File: src/rtl/router_pkg.sv
// Shared constants and helpers for the N-channel VOQ router.
// Statistics counters exist only when ROUTER_STATS_EN is defined.
package router_pkg;

    localparam int unsigned DEF_N_CH       = 32'd4;
    localparam int unsigned DEF_DATA_W     = 32'd8;
    localparam int unsigned DEF_FIFO_DEPTH = 32'd4;
    localparam int unsigned DEF_CNT_W      = 32'd16;

    function automatic int unsigned addr_w(input int unsigned n_ch);
        return (n_ch < 32'd2) ? 32'd1 : $clog2(n_ch);
    endfunction

    function automatic int unsigned pkt_w(input int unsigned n_ch, input int unsigned data_w);
        return addr_w(n_ch) + data_w;
    endfunction

    // Saturating increment of a w-bit value carried in a 64-bit container.
    function automatic logic [63:0] sat_inc(input logic [63:0] v, input int unsigned w);
        logic [63:0] max_v;
        max_v = (w >= 32'd64) ? {64{1'b1}} : ((64'd1 << w) - 64'd1);
        if (v >= max_v) begin
            return max_v;
        end else begin
            return v + 64'd1;
        end
    endfunction

endpackage

File: src/rtl/router_chan_fifo.sv
// Single-channel FIFO with explicit pointer wrap and occupancy counter.
// Head payload reads as zero while the FIFO is empty.
module router_chan_fifo #(
    parameter int unsigned DATA_W     = 32'd8,
    parameter int unsigned FIFO_DEPTH = 32'd4
) (
    input  logic              clk_i,
    input  logic              rst_ni,
    input  logic              push_i,
    input  logic [DATA_W-1:0] data_i,
    input  logic              pop_i,
    output logic              full_o,
    output logic              empty_o,
    output logic [DATA_W-1:0] head_o
);

    localparam int unsigned PTR_W = $clog2(FIFO_DEPTH);
    localparam int unsigned OCC_W = $clog2(FIFO_DEPTH + 32'd1);

    logic [DATA_W-1:0] mem_q [FIFO_DEPTH];
    logic [DATA_W-1:0] mem_d [FIFO_DEPTH];
    logic [PTR_W-1:0]  wr_ptr_q, wr_ptr_d, rd_ptr_q, rd_ptr_d;
    logic [OCC_W-1:0]  cnt_q, cnt_d;
    logic              push_s, pop_s;

    assign full_o  = (cnt_q == OCC_W'(FIFO_DEPTH));
    assign empty_o = (cnt_q == '0);
    assign push_s  = push_i & ~full_o;
    assign pop_s   = pop_i & ~empty_o;

    always_comb begin
        mem_d    = mem_q;
        wr_ptr_d = wr_ptr_q;
        rd_ptr_d = rd_ptr_q;
        if (push_s) begin
            mem_d[wr_ptr_q] = data_i;
            wr_ptr_d = (wr_ptr_q == PTR_W'(FIFO_DEPTH - 32'd1)) ? '0 : wr_ptr_q + PTR_W'(1);
        end else begin
            wr_ptr_d = wr_ptr_q;
        end
        if (pop_s) begin
            rd_ptr_d = (rd_ptr_q == PTR_W'(FIFO_DEPTH - 32'd1)) ? '0 : rd_ptr_q + PTR_W'(1);
        end else begin
            rd_ptr_d = rd_ptr_q;
        end
        case ({push_s, pop_s})
            2'b10:   cnt_d = cnt_q + OCC_W'(1);
            2'b01:   cnt_d = cnt_q - OCC_W'(1);
            default: cnt_d = cnt_q;
        endcase
        if (empty_o) begin
            head_o = '0;
        end else begin
            head_o = mem_q[rd_ptr_q];
        end
    end

    always_ff @(posedge clk_i or negedge rst_ni) begin
        if (!rst_ni) begin
            wr_ptr_q <= '0;
            rd_ptr_q <= '0;
            cnt_q    <= '0;
        end else begin
            wr_ptr_q <= wr_ptr_d;
            rd_ptr_q <= rd_ptr_d;
            cnt_q    <= cnt_d;
        end
    end

    // Storage is never read while empty, so it needs no reset.
    always_ff @(posedge clk_i) begin
        mem_q <= mem_d;
    end

endmodule

File: src/rtl/router_nch_voq.sv
// 1-to-N packet router with one output queue per channel; out-of-range addresses are dropped.
// Optional statistics ports are enabled with ROUTER_STATS_EN.
module router_nch_voq
    import router_pkg::*;
#(
    parameter  int unsigned N_CH       = DEF_N_CH,
    parameter  int unsigned DATA_W     = DEF_DATA_W,
    parameter  int unsigned FIFO_DEPTH = DEF_FIFO_DEPTH,
`ifdef ROUTER_STATS_EN
    parameter  int unsigned CNT_W      = DEF_CNT_W,
`endif
    localparam int unsigned ADDR_W     = addr_w(N_CH),
    localparam int unsigned PKT_W      = pkt_w(N_CH, DATA_W)
) (
    input  logic                        clk_i,
    input  logic                        rst_ni,
    input  logic                        valid_i,
    input  logic [PKT_W-1:0]            data_i,
    output logic                        ready_o,
    output logic                        drop_o,
    output logic [N_CH-1:0]             valid_o,
    output logic [N_CH-1:0][DATA_W-1:0] data_o,
`ifdef ROUTER_STATS_EN
    output logic [N_CH-1:0][CNT_W-1:0]  pkt_cnt_o,
    output logic [CNT_W-1:0]            drop_cnt_o,
`endif
    input  logic [N_CH-1:0]             ready_i
);

    localparam int unsigned N_SLOT = 32'd1 << ADDR_W;
    localparam logic [ADDR_W:0] N_CH_L = (ADDR_W + 1)'(N_CH);

    logic [ADDR_W-1:0] dest_s;
    logic              valid_dest_s;
    logic [N_CH-1:0]   full_s, empty_s, push_s, pop_s;
    logic [N_SLOT-1:0] full_ext_s;
    logic              drop_q, drop_d;

    // Address decode, sink-and-drop readiness and per-channel push/pop strobes.
    always_comb begin
        dest_s       = data_i[PKT_W-1 -: ADDR_W];
        valid_dest_s = ({1'b0, dest_s} < N_CH_L);
        full_ext_s   = N_SLOT'(full_s);
        if (valid_dest_s) begin
            ready_o = ~full_ext_s[dest_s];
        end else begin
            ready_o = 1'b1;
        end
        for (int c = 0; c < int'(N_CH); c++) begin
            push_s[c] = valid_i & ready_o & valid_dest_s & (dest_s == ADDR_W'(c));
            pop_s[c]  = ~empty_s[c] & ready_i[c];
        end
        drop_d = valid_i & ~valid_dest_s;
    end

    assign valid_o = ~empty_s;
    assign drop_o  = drop_q;

    for (genvar g = 0; g < int'(N_CH); g++) begin : g_chan
        router_chan_fifo #(
            .DATA_W     (DATA_W),
            .FIFO_DEPTH (FIFO_DEPTH)
        ) u_fifo (
            .clk_i   (clk_i),
            .rst_ni  (rst_ni),
            .push_i  (push_s[g]),
            .data_i  (data_i[DATA_W-1:0]),
            .pop_i   (pop_s[g]),
            .full_o  (full_s[g]),
            .empty_o (empty_s[g]),
            .head_o  (data_o[g])
        );
    end

    always_ff @(posedge clk_i or negedge rst_ni) begin
        if (!rst_ni) begin
            drop_q <= 1'b0;
        end else begin
            drop_q <= drop_d;
        end
    end

`ifdef ROUTER_STATS_EN
    logic [N_CH-1:0][CNT_W-1:0] pkt_cnt_q, pkt_cnt_d;
    logic [CNT_W-1:0]           drop_cnt_q, drop_cnt_d;

    // Saturating pop and drop counters.
    always_comb begin
        for (int c = 0; c < int'(N_CH); c++) begin
            if (pop_s[c]) begin
                pkt_cnt_d[c] = CNT_W'(sat_inc(64'(pkt_cnt_q[c]), CNT_W));
            end else begin
                pkt_cnt_d[c] = pkt_cnt_q[c];
            end
        end
        if (drop_d) begin
            drop_cnt_d = CNT_W'(sat_inc(64'(drop_cnt_q), CNT_W));
        end else begin
            drop_cnt_d = drop_cnt_q;
        end
    end

    always_ff @(posedge clk_i or negedge rst_ni) begin
        if (!rst_ni) begin
            pkt_cnt_q  <= '0;
            drop_cnt_q <= '0;
        end else begin
            pkt_cnt_q  <= pkt_cnt_d;
            drop_cnt_q <= drop_cnt_d;
        end
    end

    assign pkt_cnt_o  = pkt_cnt_q;
    assign drop_cnt_o = drop_cnt_q;
`endif

endmodule

File: config.mk
export PLATFORM = asap7
export DESIGN_NAME = router_nch_voq
export DESIGN_NICKNAME = d
export VERILOG_FILES = /design/src/rtl/router_pkg.sv /design/src/rtl/router_chan_fifo.sv /design/src/rtl/router_nch_voq.sv
export SDC_FILE = /design/constraint.sdc
export NUM_CORES = 1
export LEC_CHECK = 0
export BUFFER_PORTS_ARGS = -buffer_cell BUFx2_ASAP7_75t_R
export CAP_MARGIN = 20
export CORE_MARGIN = 0.5
export CORE_UTILIZATION = 30
export CORNER = WC
export CTS_BUF_LIST = BUFx4_ASAP7_75t_R BUFx8_ASAP7_75t_R
export DETAILED_ROUTE_END_ITERATION = 6
export MAX_ROUTING_LAYER = M5
export SETUP_SLACK_MARGIN = 2.0
export SYNTH_ARGS = -nofsm -noshare
export SYNTH_HDL_FRONTEND = slang
export SYNTH_SLANG_ARGS = --single-unit
File: constraint.sdc
# times in ps, capacitances in fF
create_clock -name clk_i -period 470 [get_ports clk_i]
set_input_delay 94 -clock clk_i [delete_from_list [all_inputs] [get_ports clk_i]]
set_output_delay 94 -clock clk_i [all_outputs]
set_load 1 [all_outputs]
File: asap7_excerpts/config.mk
# From asap7/config.mk (excerpt)
# The design's config.mk overrides what is set with ?=.
export DONT_USE_CELLS          = *x1p*_ASAP7* *xp*_ASAP7*
export DONT_USE_CELLS          += SDF* ICG*
export IO_PLACER_H             ?= M4
export IO_PLACER_V             ?= M5
export PLACE_DENSITY ?= 0.60
export MIN_ROUTING_LAYER       ?= M2
export MIN_CLK_ROUTING_LAYER   ?= M4
export MAX_ROUTING_LAYER       ?= M7
File: asap7_excerpts/tech.lef
# From asap7/lef/asap7_tech_1x_201209.lef (excerpt)
LAYER M2
  TYPE ROUTING ;
  DIRECTION HORIZONTAL ;
  WIDTH 0.018 ;
  PITCH 0.045 0.036 ;
END M2
LAYER M3
  TYPE ROUTING ;
  DIRECTION VERTICAL ;
  PITCH 0.036 ;
  WIDTH 0.018 ;
END M3
LAYER M4
  TYPE ROUTING ;
  DIRECTION HORIZONTAL ;
  PITCH 0.048 ;
  WIDTH 0.024 ;
END M4
LAYER M5
  TYPE ROUTING ;
  DIRECTION VERTICAL ;
  PITCH 0.048 ;
  WIDTH 0.024 ;
END M5
LAYER M6
  TYPE ROUTING ;
  DIRECTION HORIZONTAL ;
  PITCH 0.064 ;
  WIDTH 0.032 ;
END M6
LAYER M7
  TYPE ROUTING ;
  DIRECTION VERTICAL ;
  PITCH 0.064 ;
  WIDTH 0.032 ;
  TYPE ROUTING ;
  DIRECTION VERTICAL ;
END M7
# From asap7/lef/asap7sc7p5t_28_R_1x_220121a.lef (excerpt)
SITE asap7sc7p5t
  CLASS CORE ;
  SIZE 0.054 BY 0.270 ;
END asap7sc7p5t
File: asap7_excerpts/setRC.tcl
# From asap7/setRC.tcl (excerpt)
# kohm/um and fF/um, for estimates until the routed wires are extracted.
set_layer_rc -layer M2 -resistance 4.62311E-02 -capacitance 1.84542E-01
set_layer_rc -layer M3 -resistance 3.63251E-02 -capacitance 1.53955E-01
set_layer_rc -layer M4 -resistance 2.03083E-02 -capacitance 1.89434E-01
set_layer_rc -layer M5 -resistance 1.93005E-02 -capacitance 1.71593E-01
set_layer_rc -layer M6 -resistance 1.18619E-02 -capacitance 1.76146E-01
set_layer_rc -layer M7 -resistance 1.25311E-02 -capacitance 1.47030E-01
set_wire_rc -signal -resistance 3.23151E-02 -capacitance 1.73323E-01
set_wire_rc -clock -resistance 5.13971E-02 -capacitance 1.44549E-01
File: asap7_excerpts/cells.lib
/* Excerpt of the cell library that the flow read, with its values unchanged. Cells: for some kinds
   of gate, the type with the most instances after synthesis of run 1. Some cells of the worst setup
   path after synthesis of run 1 are included. Some of that path's arcs have their delay table, in
   full. The other tables are samples, cut to their first index points. All files have the units and
   conditions of the first. Everything else is left out. */
/* asap7/lib/NLDM/asap7sc7p5t_INVBUF_RVT_SS_nldm_220122.lib.gz */
library (asap7sc7p5t_INVBUF_RVT_SS_nldm_211120) {
  delay_model : table_lookup;
  capacitive_load_unit (1,ff);
  leakage_power_unit : "1pW";
  time_unit : "1ps";
  voltage_unit : "1V";
  nom_temperature : 100;
  nom_voltage : 0.63;
  operating_conditions (PVT_0P63V_100C) {
    process : 1;
    temperature : 100;
    voltage : 0.63;
  }
  cell (INVx1_ASAP7_75t_R) {
    area : 0.04374;
    leakage_power () {
      value : 707.158;
    }
    pin (Y) {
      direction : output;
      function : "!A";
    }
    pin (A) {
      direction : input;
      capacitance : 0.578766;
      rise_capacitance : 0.578766;
      fall_capacitance : 0.578112;
    }
  }
}
/* asap7/lib/NLDM/asap7sc7p5t_SEQ_RVT_SS_nldm_220123.lib */
library (asap7sc7p5t_SEQ_RVT_SS_nldm_220123) {
  power_lut_template (passive_power_template_7x1) {
    variable_1 : input_transition_time;
  }
  cell (DFFHQNx1_ASAP7_75t_R) {
    area : 0.2916;
    leakage_power () {
      value : 3148.24;
    }
    pin (QN) {
      direction : output;
      function : "IQN";
    }
    pin (CLK) {
      direction : input;
      capacitance : 0.446638;
      rise_capacitance : 0.446567;
      fall_capacitance : 0.446638;
      internal_power () {
        when : "(!D * !QN)";
        fall_power (passive_power_template_7x1) {
          index_1 ("5, 10, 20");
          values ( \
            "0.451302, 0.449199, 0.445102" \
          );
        }
      }
    }
    pin (D) {
      direction : input;
      capacitance : 0.524726;
      rise_capacitance : 0.524726;
      fall_capacitance : 0.518657;
    }
    ff (IQN,IQNN) {
      clocked_on : "CLK";
      next_state : "!D";
    }
  }
}
/* asap7/lib/NLDM/asap7sc7p5t_SIMPLE_RVT_SS_nldm_211120.lib.gz */
library (asap7sc7p5t_SIMPLE_RVT_SS_nldm_211120) {
  lu_table_template (delay_template_7x7_x1) {
    variable_1 : input_net_transition;
    variable_2 : total_output_net_capacitance;
  }
  power_lut_template (power_template_7x7_x1) {
    variable_1 : input_transition_time;
    variable_2 : total_output_net_capacitance;
  }
  cell (AND3x1_ASAP7_75t_R) {
    area : 0.08748;
    pin (Y) {
      direction : output;
      function : "(A * B * C)";
      timing () {
        related_pin : "C";
        timing_sense : positive_unate;
        timing_type : combinational;
        cell_rise (delay_template_7x7_x1) {
          index_1 ("5, 10, 20, 40, 80, 160, 320");
          index_2 ("0.72, 1.44, 2.88, 5.76, 11.52, 23.04, 46.08");
          values ( \
            "34.1671, 40.0659, 50.325, 69.287, 106.292, 179.949, 327.05", \
            "35.3801, 41.2775, 51.5243, 70.4893, 107.495, 181.143, 328.236", \
            "37.4584, 43.3285, 53.571, 72.5493, 109.565, 183.218, 330.315", \
            "41.2338, 47.1267, 57.3482, 76.3289, 113.352, 187.009, 334.128", \
            "47.3412, 53.3992, 63.8947, 83.0765, 120.132, 193.68, 340.797", \
            "56.6691, 63.0106, 73.7099, 93.0475, 130.483, 204.179, 351.303", \
            "70.0145, 76.8904, 88.2058, 107.824, 145.312, 219.354, 366.719" \
          );
        }
      }
    }
    pin (A) {
      direction : input;
      capacitance : 0.548668;
      rise_capacitance : 0.547046;
      fall_capacitance : 0.548668;
    }
    pin (B) {
      direction : input;
      capacitance : 0.511133;
      rise_capacitance : 0.511133;
      fall_capacitance : 0.501984;
    }
    pin (C) {
      direction : input;
      capacitance : 0.510343;
      rise_capacitance : 0.510343;
      fall_capacitance : 0.499426;
    }
  }
  cell (AND4x1_ASAP7_75t_R) {
    area : 0.10206;
    leakage_power () {
      value : 1383.4;
    }
    pin (Y) {
      direction : output;
      function : "(A * B * C * D)";
      internal_power () {
        related_pin : "D";
        rise_power (power_template_7x7_x1) {
          index_1 ("5, 10, 20");
          index_2 ("0.72, 1.44, 2.88");
          values ( \
            "0.081929, 0.0841965, 0.0871479", \
            "0.080081, 0.0821348, 0.0851353", \
            "0.0773068, 0.0793927, 0.0822959" \
          );
        }
      }
    }
    pin (A) {
      direction : input;
      capacitance : 0.553061;
      rise_capacitance : 0.552403;
      fall_capacitance : 0.553061;
    }
    pin (B) {
      direction : input;
      capacitance : 0.510941;
      rise_capacitance : 0.510941;
      fall_capacitance : 0.502132;
    }
    pin (C) {
      direction : input;
      capacitance : 0.507309;
      rise_capacitance : 0.507309;
      fall_capacitance : 0.496968;
    }
    pin (D) {
      direction : input;
      capacitance : 0.526481;
      rise_capacitance : 0.526481;
      fall_capacitance : 0.514802;
    }
  }
  cell (NAND2x1_ASAP7_75t_R) {
    area : 0.08748;
    leakage_power () {
      value : 1019.9;
    }
    pin (Y) {
      direction : output;
      function : "(!A) + (!B)";
    }
    pin (A) {
      direction : input;
      capacitance : 0.924899;
      rise_capacitance : 0.924899;
      fall_capacitance : 0.89242;
    }
    pin (B) {
      direction : input;
      capacitance : 0.924444;
      rise_capacitance : 0.924352;
      fall_capacitance : 0.924444;
    }
  }
  cell (OR2x2_ASAP7_75t_R) {
    area : 0.08748;
    pin (Y) {
      direction : output;
      function : "(A) + (B)";
      timing () {
        related_pin : "B";
        timing_sense : positive_unate;
        timing_type : combinational;
        cell_rise (delay_template_7x7_x1) {
          index_1 ("5, 10, 20, 40, 80, 160, 320");
          index_2 ("1.44, 2.88, 5.76, 11.52, 23.04, 46.08, 92.16");
          values ( \
            "25.4373, 30.8052, 40.5336, 59.2504, 96.2516, 170.067, 317.613", \
            "27.3071, 32.6016, 42.3941, 61.0974, 98.2125, 171.942, 319.469", \
            "30.8943, 36.2329, 45.9611, 64.6709, 101.709, 175.532, 323.074", \
            "37.8395, 43.1584, 52.8576, 71.5199, 108.34, 182.197, 329.742", \
            "48.3695, 53.9155, 63.707, 82.4349, 119.247, 193.085, 340.648", \
            "63.1556, 69.0003, 79.1139, 97.7173, 134.68, 208.346, 355.525", \
            "83.7985, 90.4049, 100.819, 119.657, 156.836, 230.516, 378.034" \
          );
        }
      }
    }
    pin (A) {
      direction : input;
      capacitance : 0.473034;
      rise_capacitance : 0.464643;
      fall_capacitance : 0.473034;
    }
    pin (B) {
      direction : input;
      capacitance : 0.486821;
      rise_capacitance : 0.486821;
      fall_capacitance : 0.485815;
    }
  }
}
== Cells and area after synthesis of run 1, for the excerpt's cell types ==
{| class="wikitable"
|+ Instances and area
! cell !! number !! total area (um^2)
|-
| INVx1 || 136 || 5.949
|-
| DFFHQNx1 || 128 || 37.325
|-
| AND4x1 || 97 || 9.900
|-
| NAND2x1 || 81 || 7.086
|-
| AND3x1 || 26 || 2.274
|-
| OR2x2 || 7 || 0.612
|-
| other types (35) || 448 || 55.929
|-
| total || 923 || 119.075
|}

== Worst setup path after synthesis of run 1, arc by arc ==
OpenSTA, ideal clock, no wires.

* Path kind: register -> output
* Launch clock arrival: 0.0 ps

{| class="wikitable"
|+ Arcs
! cell !! timing arc !! transitions !! input slew (ps) !! load capacitance (fF) !! arc delay (ps) !! arrival at the output (ps)
|-
| DFFASRHQNx1 || CLK->QN || rise->fall || 0.0 || 4.42 || 113.1 || 113.1
|-
| NAND2x1 || A->Y || fall->rise || 74.5 || 2.39 || 50.4 || 163.4
|-
| OR2x2 || B->Y || rise->rise || 57.9 || 4.01 || 51.8 || 215.2
|-
| BUFx2 || A->Y || rise->rise || 36.5 || 5.11 || 48.3 || 263.5
|-
| AND3x1 || C->Y || rise->rise || 42.0 || 0.50 || 39.8 || 303.3
|-
| OR3x1 || C->Y || rise->rise || 17.6 || 1.00 || 26.9 || 330.2
|}

* Data arrival time: 330.2 ps
* Required time: 376.0 ps
* Setup slack: 45.8 ps

==> metrics.md, run 1 <==
| Metric | Value |
|---|---|
| Chip height | 20.9 microns |
| Predominant post-synthesis flop cell | DFFHQNx1 |
| Critical path cell sequence | BUFx6f, INVx6, NAND2x1, OA211x2, OA21x2, BUFx3 |
| Post-synthesis sequential area ratio | 0.403 |
| RSZ-0062 raised after global routing | yes |
| Max-slew headroom | 0.338 |
| Avg WL per Cell | 2.19 microns |
| GPL Wtd Cong | 0.576 |
| Nets@finish | 1035 |
| Vias post-DR | 8378 |
| CTS tree | done |
| Crit path capture type | output pin |
| Layout fillers | 1823 |
| Synth cell types | 41 |
| # rows | 73 |
| Initial core utilization | 0.304 |
| M2 WL | 1.13 mm |
| H-tree levels | 4 |
| WL M4 | 186 microns |
| Vias in the first global route | 7331 |
| Min cycle time layout | 518 ps |
| Syn. warnings | 1 |
| Leak | 1540 nW |
| Root Driver | BUFx4 |
| DRT Pass-1 Iters | 6 |
| HP Class | input pin to asynchronous set/reset pin |
| CP peak stage delay | 106 ps |
| Share of cells above drive strength 1 | 0.395 |
| First-pass GRT wire length | 3.84 mm |
| Area grow syn2layout | 14.1% |
| Final Hold Fails | 0 |
| Drc violations | 0 |
| Violated checks | negative setup slack |
| Status | finished with violations |
| Syn Std Cell Area | 119 sq um |
| Total Wirelength | 2.58 mm |
| M3 Wirelength | 1.22 mm |
| Crit-path slowest cell | DFFASRHQNx1 |
| Pins Over Slew Limit | 0 |
| Vias/cell | 7.12 |
| Die ar. | 438 sq um |
| Fin worst setup slack | -47.9 ps |
| PortBufs | 53 |
| Worst-path maximum fanout | 5 |
| Worst skew pair latency | 118 ps |
| Buf/Inv on CP | 3 |
| CP delay by family, top | flip-flops |
| Clock skew | 7.81 ps |
| Critical path startpoint category | flip-flop |
| Max VDD drop | 3.53 mV |
| DP Area | 124 sq um |
| Max Cap Violations | 0 |
| Synth Register Bits | 156 |
| Multi-input combinational cell area | 60.0 sq um |
| Ant diodes | 0 |
| # IOs | 55 |
| Power per Cell Area | 12900 nW/um^2 |
| WP data required | 376 ps |
| CTS Buf Count | 17 |
| Core Region | 392 sq um |
| Antenna Nets Post-Route | 0 |
| Hpwl dp | 1.58 mm |
| GRT overflow | 0 |
| Final Cell Area | 136 sq um |
| Tcrit/Tclk final | 1.10 |
| Clock sinks | 156 |
| Fraction of registers with async set/reset | 0.179 |
| Register Area | 47.9 sq um |
| Clock transition at the registers of the reported paths | 28 ps |
| CP Data Arrival Time | 424 ps |
| CTS Buffer Depth | 2 |
| All-Layer GR Usage | 0.0900 |
| Avg Inst Size Synth | 0.129 sq um |
| Largest net degree at the start of global routing | 41 |
| 1st-iter DRT viols | 235 |
| CP Class | flip-flop to output pin |
| DP Worst Slack | 33.0 ps |
| Final setup vio count | 33 |
| Slew at the pin closest to its max-slew limit | 212 ps |
| FMAX | 1.93 GHz |
| Die Width | 20.9 microns |
| Post-Syn Instances | 923 |
[through the flow]
step / util / hold slack (ps) / TNS [ps] / std cells / total power [mW]
after floorplan: - / 65.8 / 0 / 950 / 1.27
after global placement: 0.318 / 96.4 / 0 / 1101 / 1.40
after detailed placement: 0.318 / 96.3 / 0 / 1101 / 1.40
after CTS: 0.334 / 12.9 / -1576 / 1149 / 1.67
after global routing: 0.347 / 9.66 / -1843 / 1177 / 1.83
final: 0.347 / 14.4 / -1220 / 1177 / 1.76
[cells in the mapped netlist (4+ instances only)]
cell / number / area [sq um]
INVx1: 136 / 5.95
DFFHQNx1: 128 / 37.3
AND4x1: 97 / 9.90
NAND2x1: 81 / 7.09
OA211x2: 74 / 8.63
AO21x1: 64 / 5.60
AO21x2: 62 / 6.33
BUFx2: 47 / 3.43
OA21x2: 43 / 4.39
DFFASRHQNx1: 28 / 10.6
AND3x1: 26 / 2.27
XNOR2x2: 19 / 3.05
NOR2x1: 18 / 1.57
AND2x2: 16 / 1.40
BUFx3: 12 / 1.05
BUFx6f: 11 / 1.60
NAND3x1: 7 / 1.12
OR2x2: 7 / 0.612
NAND3x2: 6 / 1.75
NAND2x2: 5 / 0.729
OR4x2: 4 / 0.467
[power breakdown]
part / total, mW / switching [mW] / internal (mW) / leakage, nW
Combinational: 0.889 / 0.392 / 0.496 / 1030
Clock: 0.232 / 0.117 / 0.115 / 76.1
Sequential: 0.638 / 0.0795 / 0.559 / 439
Total: 1.76 / 0.588 / 1.17 / 1540
[state kept, by name, summed over array words and instances (netlist names)]
name,flops
g_chan.u_fifo.cnt_q,12
g_chan.u_fifo.rd_ptr_q,8
g_chan.u_fifo.mem_q,128
g_chan.u_fifo.wr_ptr_q,8
[layout make-up]
class	count	area share
multi-input cells	558	0.442
flip-flops and latches	156	0.353
repair buffers	117	0.0873
inverters	137	0.0447
well taps	146	0.0313
clock buffers	20	0.0247
tie cells	29	0.00933
clock inverters	12	0.00665
repair inverters	2	0.00161
[worst paths after layout]
kind                                                            end                                     start  depth (start not counted)  slack, ps
min in group clk_i            g_chan[1].u_fifo.cnt_q[1]$_DFFE_PN0P_                                ready_i[1]                          3         42
setup / recovery                                         data_o[30]  g_chan[3].u_fifo.rd_ptr_q[0]$_DFFE_PN0P_                          6        -48
hold / removal             g_chan[1].u_fifo.rd_ptr_q[1]$_DFFE_PN0P_                                    rst_ni                          1         14
hold reg to reg                 g_chan[0].u_fifo.mem_q[7]$_DFFE_PP_       g_chan[0].u_fifo.mem_q[7]$_DFFE_PP_                          2         97
max in group asynchronous     g_chan[2].u_fifo.cnt_q[0]$_DFFE_PN0P_                                    rst_ni                          1        401
setup reg to reg                g_chan[0].u_fifo.mem_q[1]$_DFFE_PP_     g_chan[0].u_fifo.cnt_q[2]$_DFFE_PN0P_                          5         38
[cell usage in the layout, fill, tap and decap left out, types with 10 or more instances in the layout]
| cell | count |
|---|---|
| AND4x1 | 97 |
| TIEHIx1 | 28 |
| AO21x1 | 64 |
| NAND2x2 | 10 |
| BUFx6f | 15 |
| BUFx2 | 56 |
| BUFx8 | 18 |
| AND2x2 | 16 |
| NAND3x2 | 11 |
| DFFASRHQNx1 | 28 |
| AO21x2 | 62 |
| NAND2x1 | 76 |
| NOR2x1 | 18 |
| INVx1 | 135 |
| OA21x2 | 43 |
| AND3x1 | 26 |
| XNOR2x2 | 19 |
| BUFx3 | 35 |
| OA211x2 | 74 |
| DFFHQNx1 | 128 |
[cell families (layout without fill, tap and decap cells)]
| kind of cell | count (synthesis) | in the layout | share of synthesized area |
|---|---|---|---|
| flip-flops | 156 | 156 | 0.403 |
| XOR/XNOR | 23 | 23 | 0.0313 |
| buffers and inverters | 209 | 288 | 0.103 |
| AND/OR/NAND/NOR | 275 | 277 | 0.233 |
| other | 2 | 29 | 0.000735 |
| AO/OA/AOI/OAI | 258 | 258 | 0.228 |
[metal layers]
layer,global-route usage,share of wire,vias to the layer above
M6,-,0,0
M3,0.130,0.47,368
M1,-,-,3318
M7,-,0,-
M5,0.0137,0.016,0
M2,0.176,0.44,4657
M4,0.0189,0.072,35
[repair_timing]
item                       in CTS  in global routing
setup endpoints to repair      37                 37
gates resized for setup        37                 54
cloned                          2                  8
hold buffers                    0                  0
hold endpoints to repair        0                  0
setup buffers                  14                 20
pin swaps                       6                 10
Note: power is estimated with default switching activity, not from simulation.
==> inputs of run 2 (changes only) <==
- CORE_ASPECT_RATIO: unset -> 0.7
==> run 2 against run 1 <==
Register-to-register slack better by 33 ps. Wire length down 2.1%. Highest routed layer unchanged. The run still ends with negative setup slack unresolved. Flip-flop and latch count did not move. Critical path type unchanged.
==> metrics.md, run 2 (synthesis gave the netlist of run 1 again) <==
| Metric | Value |
|---|---|
| Total Wirelength | 2.52 mm (was 2.58 mm) |
| Nets@finish | 1017 (was 1035) |
| CP Data Arrival Time | 404 ps (was 424 ps) |
| PortBufs | 53 (unchanged) |
| Max reg flops | 128 (unchanged) |
| Root Driver | BUFx8 (was BUFx4) |
| Slew at the pin closest to its max-slew limit | 203 ps (was 212 ps) |
| Pins Over Slew Limit | 0 (unchanged) |
| Vias/cell | 7.37 (was 7.12) |
| Initial core utilization | 0.304 (about the same) |
| DP Area | 124 sq um (about the same) |
| Drc violations | 0 (unchanged) |
| CTS Buffer Depth | 2 (unchanged) |
| All-Layer GR Usage | 0.0914 (was 0.0900) |
| Area grow syn2layout | 10.6% (was 14.1%) |
| Largest Register | g_chan.u_fifo.mem_q (unchanged) |
| Crit path capture type | output pin (unchanged) |
| Final Hold Fails | 0 (unchanged) |
| DP Worst Slack | 39.1 ps (was 33.0 ps) |
| Multi-input combinational cell area | 59.2 sq um (was 60.0 sq um) |
| Die Width | 24.8 microns (was 20.9 microns) |
| Register Area | 47.9 sq um (unchanged) |
| Chip height | 17.7 microns (was 20.9 microns) |
| H-tree levels | 4 (unchanged) |
| GRT overflow | 0 (unchanged) |
| Max Cap Violations | 0 (unchanged) |
| Violated checks | negative setup slack (unchanged) |
| Vias in the first global route | 7302 (was 7331) |
| Core Region | 391 sq um (was 392 sq um) |
| Share of cells above drive strength 1 | 0.381 (was 0.395) |
| Clock sinks | 156 (unchanged) |
| Ant diodes | 0 (unchanged) |
| # rows | 61 (was 73) |
| Tcrit/Tclk final | 1.06 (was 1.10) |
| Commonest non-fill, non-tap cell in the layout | INVx1 (unchanged) |
| Largest net degree at the start of global routing | 41 (unchanged) |
| GPL Wtd Cong | 0.582 (was 0.576) |
| Clock transition at the registers of the reported paths | 26 ps (was 28 ps) |
| # IOs | 55 (unchanged) |
| DRT Pass-1 Iters | 4 (was 6) |
| Power per Cell Area | 12900 nW/um^2 (about the same) |
| Layout fillers | 1795 (was 1823) |
| Die ar. | 438 sq um (about the same) |
| Final setup vio count | 33 (unchanged) |
| Leak | 1480 nW (was 1540 nW) |
| Worst-path maximum fanout | 32 (was 5) |
| Critical path startpoint category | flip-flop (unchanged) |
| Most frequent cells in the layout | INVx1, DFFHQNx1, AND4x1, NAND2x1, OA211x2 (unchanged) |
| Worst skew pair latency | 93 ps (was 118 ps) |
| WP data required | 376 ps (about the same) |
| Clock skew | 6.36 ps (was 7.81 ps) |
| Max-slew headroom | 0.365 (was 0.338) |
| Antenna Nets Post-Route | 0 (unchanged) |
| CTS tree | done (unchanged) |
| 1st-iter DRT viols | 242 (was 235) |
| Min cycle time layout | 498 ps (was 518 ps) |
| Max VDD drop | 2.81 mV (was 3.53 mV) |
| CP Class | flip-flop to output pin (unchanged) |
| Top Registers | g_chan.u_fifo.mem_q (128), g_chan.u_fifo.cnt_q (12) (unchanged) |
| RSZ-0062 raised after global routing | yes (unchanged) |
| Hpwl dp | 1.61 mm (was 1.58 mm) |
| Fin util | 0.337 (was 0.347) |
| CTS Buf Count | 17 (unchanged) |
| Avg WL per Cell | 2.22 microns (was 2.19 microns) |
| FMAX | 2.01 GHz (was 1.93 GHz) |
| Vias post-DR | 8367 (was 8378) |
| First-pass GRT wire length | 3.86 mm (was 3.84 mm) |
| HP Class | input pin to asynchronous set/reset pin (unchanged) |
| Fin worst setup slack | -28.0 ps (was -47.9 ps) |
| Status | finished with violations (unchanged) |
| Final Cell Area | 132 sq um (was 136 sq um) |
run 2: cell count changes in the layout (fill, tap and decap cells not counted), moves of 2 or more:
cell / before / now
BUFx2: 56 / 67
BUFx10: 1 / 3
BUFx8: 18 / 21
BUFx12f: 8 / 1
NAND2x1: 76 / 79
BUFx3: 35 / 20
NAND2x2: 10 / 7
NAND3x2: 11 / 9
BUFx6f: 15 / 8
run 2: report_power, final:
group	internal, mW	switching [mW]	total (mW)	leakage, nW
clock network	0.128	0.118	0.246	83.3
registers	0.559	0.0803	0.639	439
logic	0.440	0.371	0.812	956
run 2: path summary, 6_finish.rpt:
path / startpoint / slack [ps] / depth (start not counted) / to
worst max-delay path: g_chan[2].u_fifo.rd_ptr_q[1]$_DFFE_PN0P_ / -28 / 5 / data_o[16]
worst min-delay path: rst_ni / 32 / 1 / g_chan[1].u_fifo.rd_ptr_q[1]$_DFFE_PN0P_
worst max register to register: g_chan[2].u_fifo.cnt_q[1]$_DFFE_PN0P_ / 71 / 5 / g_chan[2].u_fifo.wr_ptr_q[1]$_DFFE_PN0P_
worst min register to register: g_chan[0].u_fifo.mem_q[7]$_DFFE_PP_ / 97 / 2 / g_chan[0].u_fifo.mem_q[7]$_DFFE_PP_
max in group asynchronous: rst_ni / 385 / 1 / g_chan[2].u_fifo.cnt_q[1]$_DFFE_PN0P_
min in group clk_i: ready_i[1] / 67 / 3 / g_chan[1].u_fifo.cnt_q[1]$_DFFE_PN0P_
run 2: per-stage QoR:
stage / hold slack, ps / power, mW / TNS (ps) / instances
floorplan: 65.8 / 1.27 / 0 / 950
global placement: 96.4 / 1.40 / 0 / 1076
CTS: 30.7 / 1.69 / -673 / 1125
detailed placement: 96.3 / 1.40 / 0 / 1076
finish: 31.6 / 1.70 / -502 / 1135
global route: 33.2 / 1.76 / -958 / 1135
run 2: layer usage:
metal  vias to the layer above  wire (microns)  GRT usage
M7                           -               0          -
M6                           0               0          -
M5                           0              46     0.0128
M4                          55             209     0.0229
M3                         417            1130      0.127
M2                        4617            1130      0.181
M1                        3278               -          -
run 2: final cells by class:
class	instances	area share
Multi-Input combinational cell	556	0.450
Sequential cell	156	0.364
Timing Repair Buffer	101	0.0676
Inverter	137	0.0462
Clock buffer	22	0.0287
Tap cell	122	0.0270
Tie cell	29	0.00963
Clock inverter	10	0.00609
Timing Repair inverter	2	0.00122
run 2: critical path: stages, from the launching register on:
cell,delay (ps)
DFFASRHQNx1,99
BUFx10,57
NAND2x1,20
OA211x2,54
OA21x2,43
BUFx2,33
run 2: repair_timing:
| action | CTS | global route |
|---|---|---|
| hold buffers | 0 | 0 |
| pin swaps | 4 | 5 |
| cloned | 4 | 0 |
| setup buffers | 13 | 10 |
| hold endpoints to repair | 0 | 0 |
| endpoints found under the setup margin | 35 | 35 |
| gates resized for setup | 39 | 5 |
